`src/rtl/gpio_message_rx_if.sv`:
```
// Signal bundle between the peer-facing GPIO pins, the receiver and the
// LCD/message mux.
//
// Handshake: message_valid is a one-cycle strobe with no ready/back-pressure.
// message_in changes only in the cycle message_valid is high and then holds
// until the next strobe or reset. gpio_ack is a level: high from the valid
// cycle until the peer drops gpio_frame.
interface gpio_message_rx_if #(
    parameter int MSG_BITS = 128
);
    logic                gpio_frame;
    logic                gpio_sclk;
    logic                gpio_sdata;
    logic                gpio_ack;
    logic [MSG_BITS-1:0] message_in;
    logic                message_valid;
    logic                busy;
    logic [7:0]          bit_count;
    logic                frame_error;

    modport master (
        output gpio_frame, gpio_sclk, gpio_sdata,
        input  gpio_ack, message_in, message_valid, busy, bit_count, frame_error
    );

    modport slave (
        input  gpio_frame, gpio_sclk, gpio_sdata,
        output gpio_ack, message_in, message_valid, busy, bit_count, frame_error
    );
endinterface

```
`src/rtl/gpio_message_rx.sv`:
```
// gpio_message_rx: receive end of the board-to-board GPIO message link.
// Synchronizes frame/sclk/sdata into the clock domain, shifts one frame in
// MSB first, publishes the message with a one-cycle valid strobe and raises
// gpio_ack until the peer drops its frame line.
//
// Optional feature macro: GPIO_RX_PARITY_CHECK_EN
//   defined   -> frame is MSG_BITS payload bits plus one even-parity bit
//   undefined -> frame is exactly MSG_BITS payload bits
//
// dbg_state_o encoding: 0 IDLE, 1 SHIFT, 2 DONE, 3 ERROR.
module gpio_message_rx #(
    parameter int MSG_BITS       = 128,
    parameter int SYNC_STAGES    = 2,
    parameter int TIMEOUT_CYCLES = 100000000
) (
    input  logic               clock,
    input  logic               reset,
    gpio_message_rx_if.slave   bus,
    output logic [1:0]         dbg_state_o
);

`ifdef GPIO_RX_PARITY_CHECK_EN
    localparam int FRAME_BITS = MSG_BITS + 1;
`else
    localparam int FRAME_BITS = MSG_BITS;
`endif
    localparam int              TO_W         = $clog2(TIMEOUT_CYCLES + 1);
    localparam logic [7:0]      MSG_BITS_C   = 8'(MSG_BITS);
    localparam logic [7:0]      LAST_BIT_C   = 8'(FRAME_BITS - 1);
    localparam logic [7:0]      FRAME_BITS_C = 8'(FRAME_BITS);
    localparam logic [TO_W-1:0] TO_LAST_C    = TO_W'(TIMEOUT_CYCLES - 1);

    typedef enum logic [1:0] {
        ST_IDLE  = 2'd0,
        ST_SHIFT = 2'd1,
        ST_DONE  = 2'd2,
        ST_ERROR = 2'd3
    } state_t;

    state_t state_q, state_d;

    logic [SYNC_STAGES-1:0] frame_sync_q, sclk_sync_q, sdata_sync_q;
    logic                   frame_hist_q, sclk_hist_q;
    logic                   frame_s, sdata_s;
    logic                   frame_rise, frame_fall, sclk_rise;

    logic [MSG_BITS-1:0]    shift_q, shift_d;
    logic [MSG_BITS-1:0]    message_q, message_d;
    logic [7:0]             bit_count_q, bit_count_d;
    logic [TO_W-1:0]        to_cnt_q, to_cnt_d;
    logic                   valid_q, valid_d;
    logic                   error_q, error_d;
    logic                   ack_q, busy_q;

    // Input synchronizers plus one history flop per edge-detected line.
    always_ff @(posedge clock) begin
        if (reset) begin
            frame_sync_q <= '0;
            sclk_sync_q  <= '0;
            sdata_sync_q <= '0;
            frame_hist_q <= 1'b0;
            sclk_hist_q  <= 1'b0;
        end else begin
            frame_sync_q <= {frame_sync_q[SYNC_STAGES-2:0], bus.gpio_frame};
            sclk_sync_q  <= {sclk_sync_q[SYNC_STAGES-2:0], bus.gpio_sclk};
            sdata_sync_q <= {sdata_sync_q[SYNC_STAGES-2:0], bus.gpio_sdata};
            frame_hist_q <= frame_sync_q[SYNC_STAGES-1];
            sclk_hist_q  <= sclk_sync_q[SYNC_STAGES-1];
        end
    end

    assign frame_s    = frame_sync_q[SYNC_STAGES-1];
    assign sdata_s    = sdata_sync_q[SYNC_STAGES-1];
    assign frame_rise = frame_s & ~frame_hist_q;
    assign frame_fall = ~frame_s & frame_hist_q;
    assign sclk_rise  = sclk_sync_q[SYNC_STAGES-1] & ~sclk_hist_q;

    // Next-state and datapath decisions; a bit arriving with frame_fall is
    // taken first, so a completing bit still wins over the abort.
    always_comb begin
        state_d     = state_q;
        shift_d     = shift_q;
        message_d   = message_q;
        bit_count_d = bit_count_q;
        to_cnt_d    = to_cnt_q;
        valid_d     = 1'b0;
        error_d     = error_q;

        case (state_q)
            ST_IDLE: begin
                if (frame_rise) begin
                    shift_d     = '0;
                    bit_count_d = '0;
                    to_cnt_d    = '0;
                    error_d     = 1'b0;
                    state_d     = ST_SHIFT;
                end
            end

            ST_SHIFT: begin
                if (sclk_rise) begin
                    to_cnt_d = '0;
                    if (bit_count_q < FRAME_BITS_C) begin
                        bit_count_d = bit_count_q + 8'd1;
                    end
                    // The parity bit (when present) never enters the payload.
                    if (bit_count_q < MSG_BITS_C) begin
                        shift_d = {shift_q[MSG_BITS-2:0], sdata_s};
                    end
                    if (bit_count_q == LAST_BIT_C) begin
`ifdef GPIO_RX_PARITY_CHECK_EN
                        if ((^shift_q) == sdata_s) begin
                            message_d = shift_q;
                            valid_d   = 1'b1;
                            state_d   = ST_DONE;
                        end else begin
                            error_d = 1'b1;
                            state_d = ST_ERROR;
                        end
`else
                        message_d = {shift_q[MSG_BITS-2:0], sdata_s};
                        valid_d   = 1'b1;
                        state_d   = ST_DONE;
`endif
                    end else if (frame_fall) begin
                        error_d = 1'b1;
                        state_d = ST_ERROR;
                    end
                end else if (frame_fall) begin
                    error_d = 1'b1;
                    state_d = ST_ERROR;
                end else if (to_cnt_q == TO_LAST_C) begin
                    to_cnt_d = to_cnt_q + TO_W'(1);
                    error_d  = 1'b1;
                    state_d  = ST_ERROR;
                end else begin
                    to_cnt_d = to_cnt_q + TO_W'(1);
                end
            end

            ST_DONE: begin
                if (!frame_s) begin
                    state_d = ST_IDLE;
                end
            end

            ST_ERROR: begin
                if (!frame_s) begin
                    state_d = ST_IDLE;
                end
            end

            default: begin
                state_d = ST_IDLE;
            end
        endcase
    end

    // State, datapath and registered outputs.
    always_ff @(posedge clock) begin
        if (reset) begin
            state_q     <= ST_IDLE;
            shift_q     <= '0;
            message_q   <= '0;
            bit_count_q <= '0;
            to_cnt_q    <= '0;
            valid_q     <= 1'b0;
            error_q     <= 1'b0;
            ack_q       <= 1'b0;
            busy_q      <= 1'b0;
        end else begin
            state_q     <= state_d;
            shift_q     <= shift_d;
            message_q   <= message_d;
            bit_count_q <= bit_count_d;
            to_cnt_q    <= to_cnt_d;
            valid_q     <= valid_d;
            error_q     <= error_d;
            ack_q       <= (state_d == ST_DONE);
            busy_q      <= (state_d == ST_SHIFT);
        end
    end

    assign bus.gpio_ack      = ack_q;
    assign bus.message_in    = message_q;
    assign bus.message_valid = valid_q;
    assign bus.busy          = busy_q;
    assign bus.bit_count     = bit_count_q;
    assign bus.frame_error   = error_q;
    assign dbg_state_o       = state_q;

endmodule

```
`src/flat_wrapper.sv`:
```
// flat-port wrapper written by rule: the top's interface ports become plain ports
module gpio_message_rx_flat 
#(
    parameter int MSG_BITS       = 128,
    parameter int SYNC_STAGES    = 2,
    parameter int TIMEOUT_CYCLES = 100000000
)
  (clock, reset, dbg_state_o, bus_gpio_frame, bus_gpio_sclk, bus_gpio_sdata, bus_gpio_ack, bus_message_in, bus_message_valid, bus_busy, bus_bit_count, bus_frame_error);
  gpio_message_rx_if #(.MSG_BITS(MSG_BITS)) bus_i ();
  input  logic clock;
  input  logic reset;
  output logic [1:0] dbg_state_o;
  input wire logic [$bits(bus_i.gpio_frame)-1:0] bus_gpio_frame;
  input wire logic [$bits(bus_i.gpio_sclk)-1:0] bus_gpio_sclk;
  input wire logic [$bits(bus_i.gpio_sdata)-1:0] bus_gpio_sdata;
  output wire logic [$bits(bus_i.gpio_ack)-1:0] bus_gpio_ack;
  output wire logic [$bits(bus_i.message_in)-1:0] bus_message_in;
  output wire logic [$bits(bus_i.message_valid)-1:0] bus_message_valid;
  output wire logic [$bits(bus_i.busy)-1:0] bus_busy;
  output wire logic [$bits(bus_i.bit_count)-1:0] bus_bit_count;
  output wire logic [$bits(bus_i.frame_error)-1:0] bus_frame_error;
  assign bus_i.gpio_frame = bus_gpio_frame;
  assign bus_i.gpio_sclk = bus_gpio_sclk;
  assign bus_i.gpio_sdata = bus_gpio_sdata;
  assign bus_gpio_ack = bus_i.gpio_ack;
  assign bus_message_in = bus_i.message_in;
  assign bus_message_valid = bus_i.message_valid;
  assign bus_busy = bus_i.busy;
  assign bus_bit_count = bus_i.bit_count;
  assign bus_frame_error = bus_i.frame_error;
  gpio_message_rx #(.MSG_BITS(MSG_BITS), .SYNC_STAGES(SYNC_STAGES), .TIMEOUT_CYCLES(TIMEOUT_CYCLES)) u_core (.clock(clock), .reset(reset), .bus(bus_i), .dbg_state_o(dbg_state_o));
endmodule
```
`config.mk`:
```
export PLATFORM = asap7
export DESIGN_NAME = gpio_message_rx_flat
export DESIGN_NICKNAME = d
export VERILOG_FILES = /design/src/rtl/gpio_message_rx_if.sv /design/src/rtl/gpio_message_rx.sv /design/src/flat_wrapper.sv
export SDC_FILE = /design/constraint.sdc
export NUM_CORES = 1
export LEC_CHECK = 0
export ABC_AREA = 1
export CORE_MARGIN = 1.2
export CORE_UTILIZATION = 38
export CORNER = BC
export DETAILED_ROUTE_END_ITERATION = 6
export DONT_BUFFER_PORTS = 1
export PLACE_DENSITY_LB_ADDON = 0.05
export SYNTH_ARGS = -nofsm -noshare
export SYNTH_HDL_FRONTEND = slang
export SYNTH_SLANG_ARGS = --single-unit
```
`constraint.sdc`:
```
# times in ps, capacitances in fF
create_clock -name clock -period 450 [get_ports clock]
set_clock_uncertainty 5 [all_clocks]
set_input_delay 22.5 -clock clock [delete_from_list [all_inputs] [get_ports clock]]
set_output_delay 22.5 -clock clock [all_outputs]
set_load 2 [all_outputs]
```
* Word level (Yosys, flattened, before mapping)
Cells that the tools add are included.
** Word-level totals
- Flip-flop bits (word level) :: 304
- Memories kept :: 0
- Input port bits :: 5
- Output and inout port bits :: 142
- Word-level logic and storage cells :: 75
- Bits in latches :: 0
- ROM bits :: 0
- Memory bits (writable) :: 0
** Operators by class
- Reductions and logical operators :: 8
- Multiply operators :: 0
- Bitwise operators :: 8
- Muxes and demuxes :: 28
- Div/mod/pow operators :: 0
- Shifts and indexed selects :: 0
- Add/subtract/negate cells :: 2
- Order comparisons :: 1
- Eq/ne operators :: 14
** Operator list (count)
- $mux 127 :: 3
- $pmux 127 s2 :: 1
- $mux 27 :: 3
- $pmux 27 s2 :: 1
- $add 27x1->27 const B :: 1
- $eq 27x27->1 const B :: 1
- $mux 8 :: 3
- $pmux 8 s2 :: 1
- $mux 2 :: 7
- $add 8x1->8 const B :: 1
- $eq 8x7->1 const B :: 1
- $lt 8x8->1 const B :: 1
- $mux 1 :: 7
- $eq 2x2->1 const B :: 3
- $ne 2x1->1 const B :: 3
- $ne 3x3->1 const B :: 2
- $pmux 2 s3 :: 1
- $reduce_and 3->1 :: 2
- $not 1->1 :: 5
- $reduce_and 5->1 :: 1
- $eq 2x1->1 const B :: 2
- $reduce_and 4->1 :: 1
- $and 1x1->1 :: 3
- $ne 3x1->1 const B :: 1
- 6 further kinds :: 6

* Logic depth before layout (Yosys ltp)
- Word-level depth :: 7
- Gate-level depth with buffers :: 10
- Depth with buffers taken out :: 10

* Worst setup path after synthesis
No wires, ideal clock.
- Kind :: reg2reg
- Start :: register u_core.state_q[0], in the netlist u_core.dbg_state_o[0]
- End :: register u_core.to_cnt_q[3]
- Path buffers :: 1
- Required time :: 429.8 ps
- Period minus slack after synthesis :: 210.6 ps
- Arrival time :: 190.3 ps
- Library setup time :: 15.2 ps
- Setup slack :: 239.4 ps
- Cell stages (with the launch flop) :: 10
- Path through :: DFFHQNx1 > INVx4 > NAND2x2 > INVx3 > NAND2x2 > OAI21x1 > BUFx6f > AND3x4 > NAND2x1 > AND3x2
** Between the ends
- Word-level cells in the longest chain between the ends :: 3
- Elaborated cells between the ends (all ways) :: 7
- Those cells by class :: eq/ne: 3; mux: 1; reduce/logical: 3
** RTL lines
- from (decl) :: line gpio_message_rx.sv:40 : state_t state_q, state_d;
- from (signal assigned) :: line gpio_message_rx.sv:172 : state_q <= state_d;
- $eq 2x1->1 or $logic_not 2->1 (tied branches) :: line gpio_message_rx.sv:89 : case (state_q)
- $ne 3x3->1 (no line), or another cell as far along
- $reduce_and 3->1 (no line)
- to (signal assigned) :: line gpio_message_rx.sv:176 : to_cnt_q <= to_cnt_d;
- to (decl) :: line gpio_message_rx.sv:50 : logic [TO_W-1:0] to_cnt_q, to_cnt_d;
Parallel ways exist; a longest one is shown, timed or not.
A chain may end at the register's enable or synchronous reset.

* Worst setup path after layout
- Start :: register u_core.state_q[0], in the netlist u_core.dbg_state_o[0]
- End :: register u_core.shift_q[45]
** Between the ends
- Word-level cells in the longest chain between the ends :: 3
- Elaborated cells between the ends (all ways) :: 8
- Those cells by class :: eq/ne: 4; mux: 1; reduce/logical: 3
** RTL lines
- $eq 2x1->1 or $logic_not 2->1 (tied branches) :: line gpio_message_rx.sv:89
- $ne 2x1->1 (no line) or $reduce_bool 2->1 (tied branches)
- $reduce_and 4->1 (no line)
- to (signal assigned) :: line gpio_message_rx.sv:173 : shift_q <= shift_d;
- to (decl) :: line gpio_message_rx.sv:47 : logic [MSG_BITS-1:0] shift_q, shift_d;
Parallel ways exist; a longest one is shown, timed or not.

==> flow_metrics.env <==
export IMPL_syn_cell_area_um2=186
export IMPL_outcome="finished clean"
export IMPL_p_leak_nw=122
export IMPL_io_pins=147
export IMPL_wl_m2_um=1540
export IMPL_ant_nets=0
export IMPL_crit_path_max_fanout=110
export IMPL_m3_length_um=1570
export IMPL_die_y_um=24.5
export IMPL_critPathKind="reg2reg"
export IMPL_multi_input_area_um2=75.2
export IMPL_dpl_hpwl_um=2180
export IMPL_post_cts_resized=0
export IMPL_grt_first_pass_wirelength_um=5470
export IMPL_timing_fmax_mhz=3150
export IMPL_dr_total_vias=10800
export IMPL_clock_latency_ps=68
export IMPL_vdd_ir_drop_max_uv=6890
export IMPL_grt_pass1_vias=10000
export IMPL_syn_nets=1468
export IMPL_ys_seq_area_share_pct=47.8
export IMPL_nNetsFinal=1427
export IMPL_core_area_um2=482
export IMPL_utilization_pct=39.8
export IMPL_area_delta_synth_final_pct=3.47
export IMPL_avgSynthCellArea_um2=0.127
export IMPL_worst_slack_ps=133
export IMPL_cts_buffers=18
export IMPL_maxCapViolCount=0
export IMPL_setup_tns_ps=0
export IMPL_min_path_type="in2reg"
export IMPL_synth_cell_type_count=33
export IMPL_final_fill_count=2340
export IMPL_rows=81
export IMPL_ff_latch_area_um2=88.6
export IMPL_fin_area_um2=192
export IMPL_cp_arrival_ps=375
export IMPL_end_kind="flop"
export IMPL_synth_seq_cells=304
export IMPL_die_area_um2=600
export IMPL_grt_max_degree=130
export IMPL_cts_buffer_depth=3
export IMPL_finalSetupViolations=0
export IMPL_drc=0
export IMPL_drive_gt1_share_pct=24.8
export IMPL_synth_warnings=1
export IMPL_start_util_pct=38.5
export IMPL_wl_m4_um=327
export IMPL_via_per_inst=6.80
export IMPL_cts_tree="done"
export IMPL_synthFlopType="DFFHQNx1"
export IMPL_cts_root_buf="BUFx8"
export IMPL_power_density_nw_per_um2=9780
export IMPL_rsz0062_at_grt="no"
export IMPL_postCtsSetupRepairBufs=0
export IMPL_finalHoldViolations=0
export IMPL_hold_slack_ps=7.46
export IMPL_diodes=0
export IMPL_tightest_slew_ps=204
export IMPL_first_pass_iters=4
export IMPL_startpoint_type="flop"
export IMPL_fin_crit_sh_pct=70.5
export IMPL_min_period_ps=317
export IMPL_holdBufCountCts=21
export IMPL_htreeDepth=1
export IMPL_synth_cells=1463
export IMPL_pre_cts_ws_ps=154
export IMPL_io_buffers=0
export IMPL_cp_required_ps=508
export IMPL_drv_slew=0
export IMPL_clk_transition_reported_paths_ps=15
export IMPL_drt_iter0_drc=226
export IMPL_drt_total_wl_um=3560
export IMPL_synthArstFlopShare_pct=0
export IMPL_relSlewSlack_pct=36.3
export IMPL_finalWeightedCongestion=0.518
export IMPL_die_width_um=24.5
export IMPL_grt_util_all_layers_pct=7.06
export IMPL_grt_overflow=0
export IMPL_placed_area_um2=183
export IMPL_clock_sinks=304
export IMPL_wl_per_cell_um=2.23
## per-stage QoR
step	power (mW)	cells
2_1_floorplan	1.11	1463
3_3_place_gp	1.11	1543
3_5_place_dp	1.11	1543
4_1_cts	1.90	1595
5_1_grt	1.92	1595
6_report	1.88	1595
## Yosys cell counts (13+ instances only)
cell type / number / area (um2)
AND2x2: 167 / 14.6
AND3x1: 112 / 9.80
AO21x1: 101 / 8.84
AO21x2: 28 / 2.86
AO22x1: 100 / 13.1
BUFx2: 58 / 4.23
BUFx3: 15 / 1.31
BUFx6f: 13 / 1.90
DFFHQNx1: 304 / 88.6
INVx1: 307 / 13.4
NAND2x1: 53 / 4.64
NOR2x1: 54 / 4.72
OA21x2: 78 / 7.96
OAI21x1: 16 / 1.87
## placed cells by master (no fill, tap or decap), drive strengths merged
master,n
NAND2,58
AOI211,2
AOI21,12
BUF,58
INV,313
DFFHQN,304
OA21,78
OAI21,16
AO22,100
OR3,2
AND4,2
OA211,2
NAND3,3
AND3,116
OR4,2
OR2,3
NOR3,9
AO21,129
AND2,167
NOR2,57
## worst max-delay path: stages (launching register included)
cell	delay [ps]
DFFHQNx1	50
INVx4	13
NAND2x2	12
INVx3	11
AND3x4	37
NOR2x2	35
BUFx6f	32
AO22x1	45
AND2x2	16
## layer usage
metal	vias to the layer above	track usage, %	part of all wire (%)
M1	4495	-	-
M2	5868	16.6	43
M3	373	13.4	44
M4	111	3.27	9.2
M5	0	1.38	3.5
M6	0	0	0
M7	-	0	0
## cells by family (layout without fill, tap and decap cells)
logic type,after synthesis,in the layout,synth area share (%)
AND/OR/NAND/NOR,419,419,20.8
buffers and inverters,401,371,11.7
AO/OA/AOI/OAI,339,339,19.7
flip-flops,304,304,47.8
## registers in the layout, summed over array words and instances, names as in the netlist
register / count
u_core.bus.message_in: 128
u_core.shift_q: 127
u_core.frame_hist_q: 1
u_core.to_cnt_q: 27
u_core.sclk_hist_q: 1
u_core.frame_sync_q: 2
u_core.dbg_state_o: 2
u_core.sdata_sync_q: 2
u_core.bus.busy: 1
u_core.bus.gpio_ack: 1
u_core.sclk_sync_q: 2
u_core.bus.message_valid: 1
u_core.bus.bit_count: 8
u_core.bus.frame_error: 1
## layout make-up
type                            count  area share [%]
Timing Repair Buffer               28            1.24
Clock inverter                      1          0.0380
Sequential cell                   304            46.2
Inverter                          312            7.19
Tap cell                          162            2.46
Multi-Input combinational cell    758            39.2
Clock buffer                       30            3.73
## worst paths after layout
kind,from,to,slack [ps],cells after the start
max reg2reg,u_core.dbg_state_o[0],u_core.shift_q[45],133,8
min reg2reg,u_core.sclk_sync_q[0],u_core.sclk_sync_q[1],28,1
min,bus_gpio_frame,u_core.frame_sync_q[0],7,6
max,u_core.dbg_state_o[0],u_core.shift_q[45],133,8
## power breakdown
| group | internal, mW | total, mW | leakage, nW | switching [mW] |
|---|---|---|---|---|
| sequential | 1.02 | 1.02 | 50.1 | 0.00175 |
| combinational | 0.0168 | 0.0554 | 65.1 | 0.0385 |
| clock | 0.435 | 0.800 | 6.97 | 0.364 |
Power figures use the tool's default switching activity.
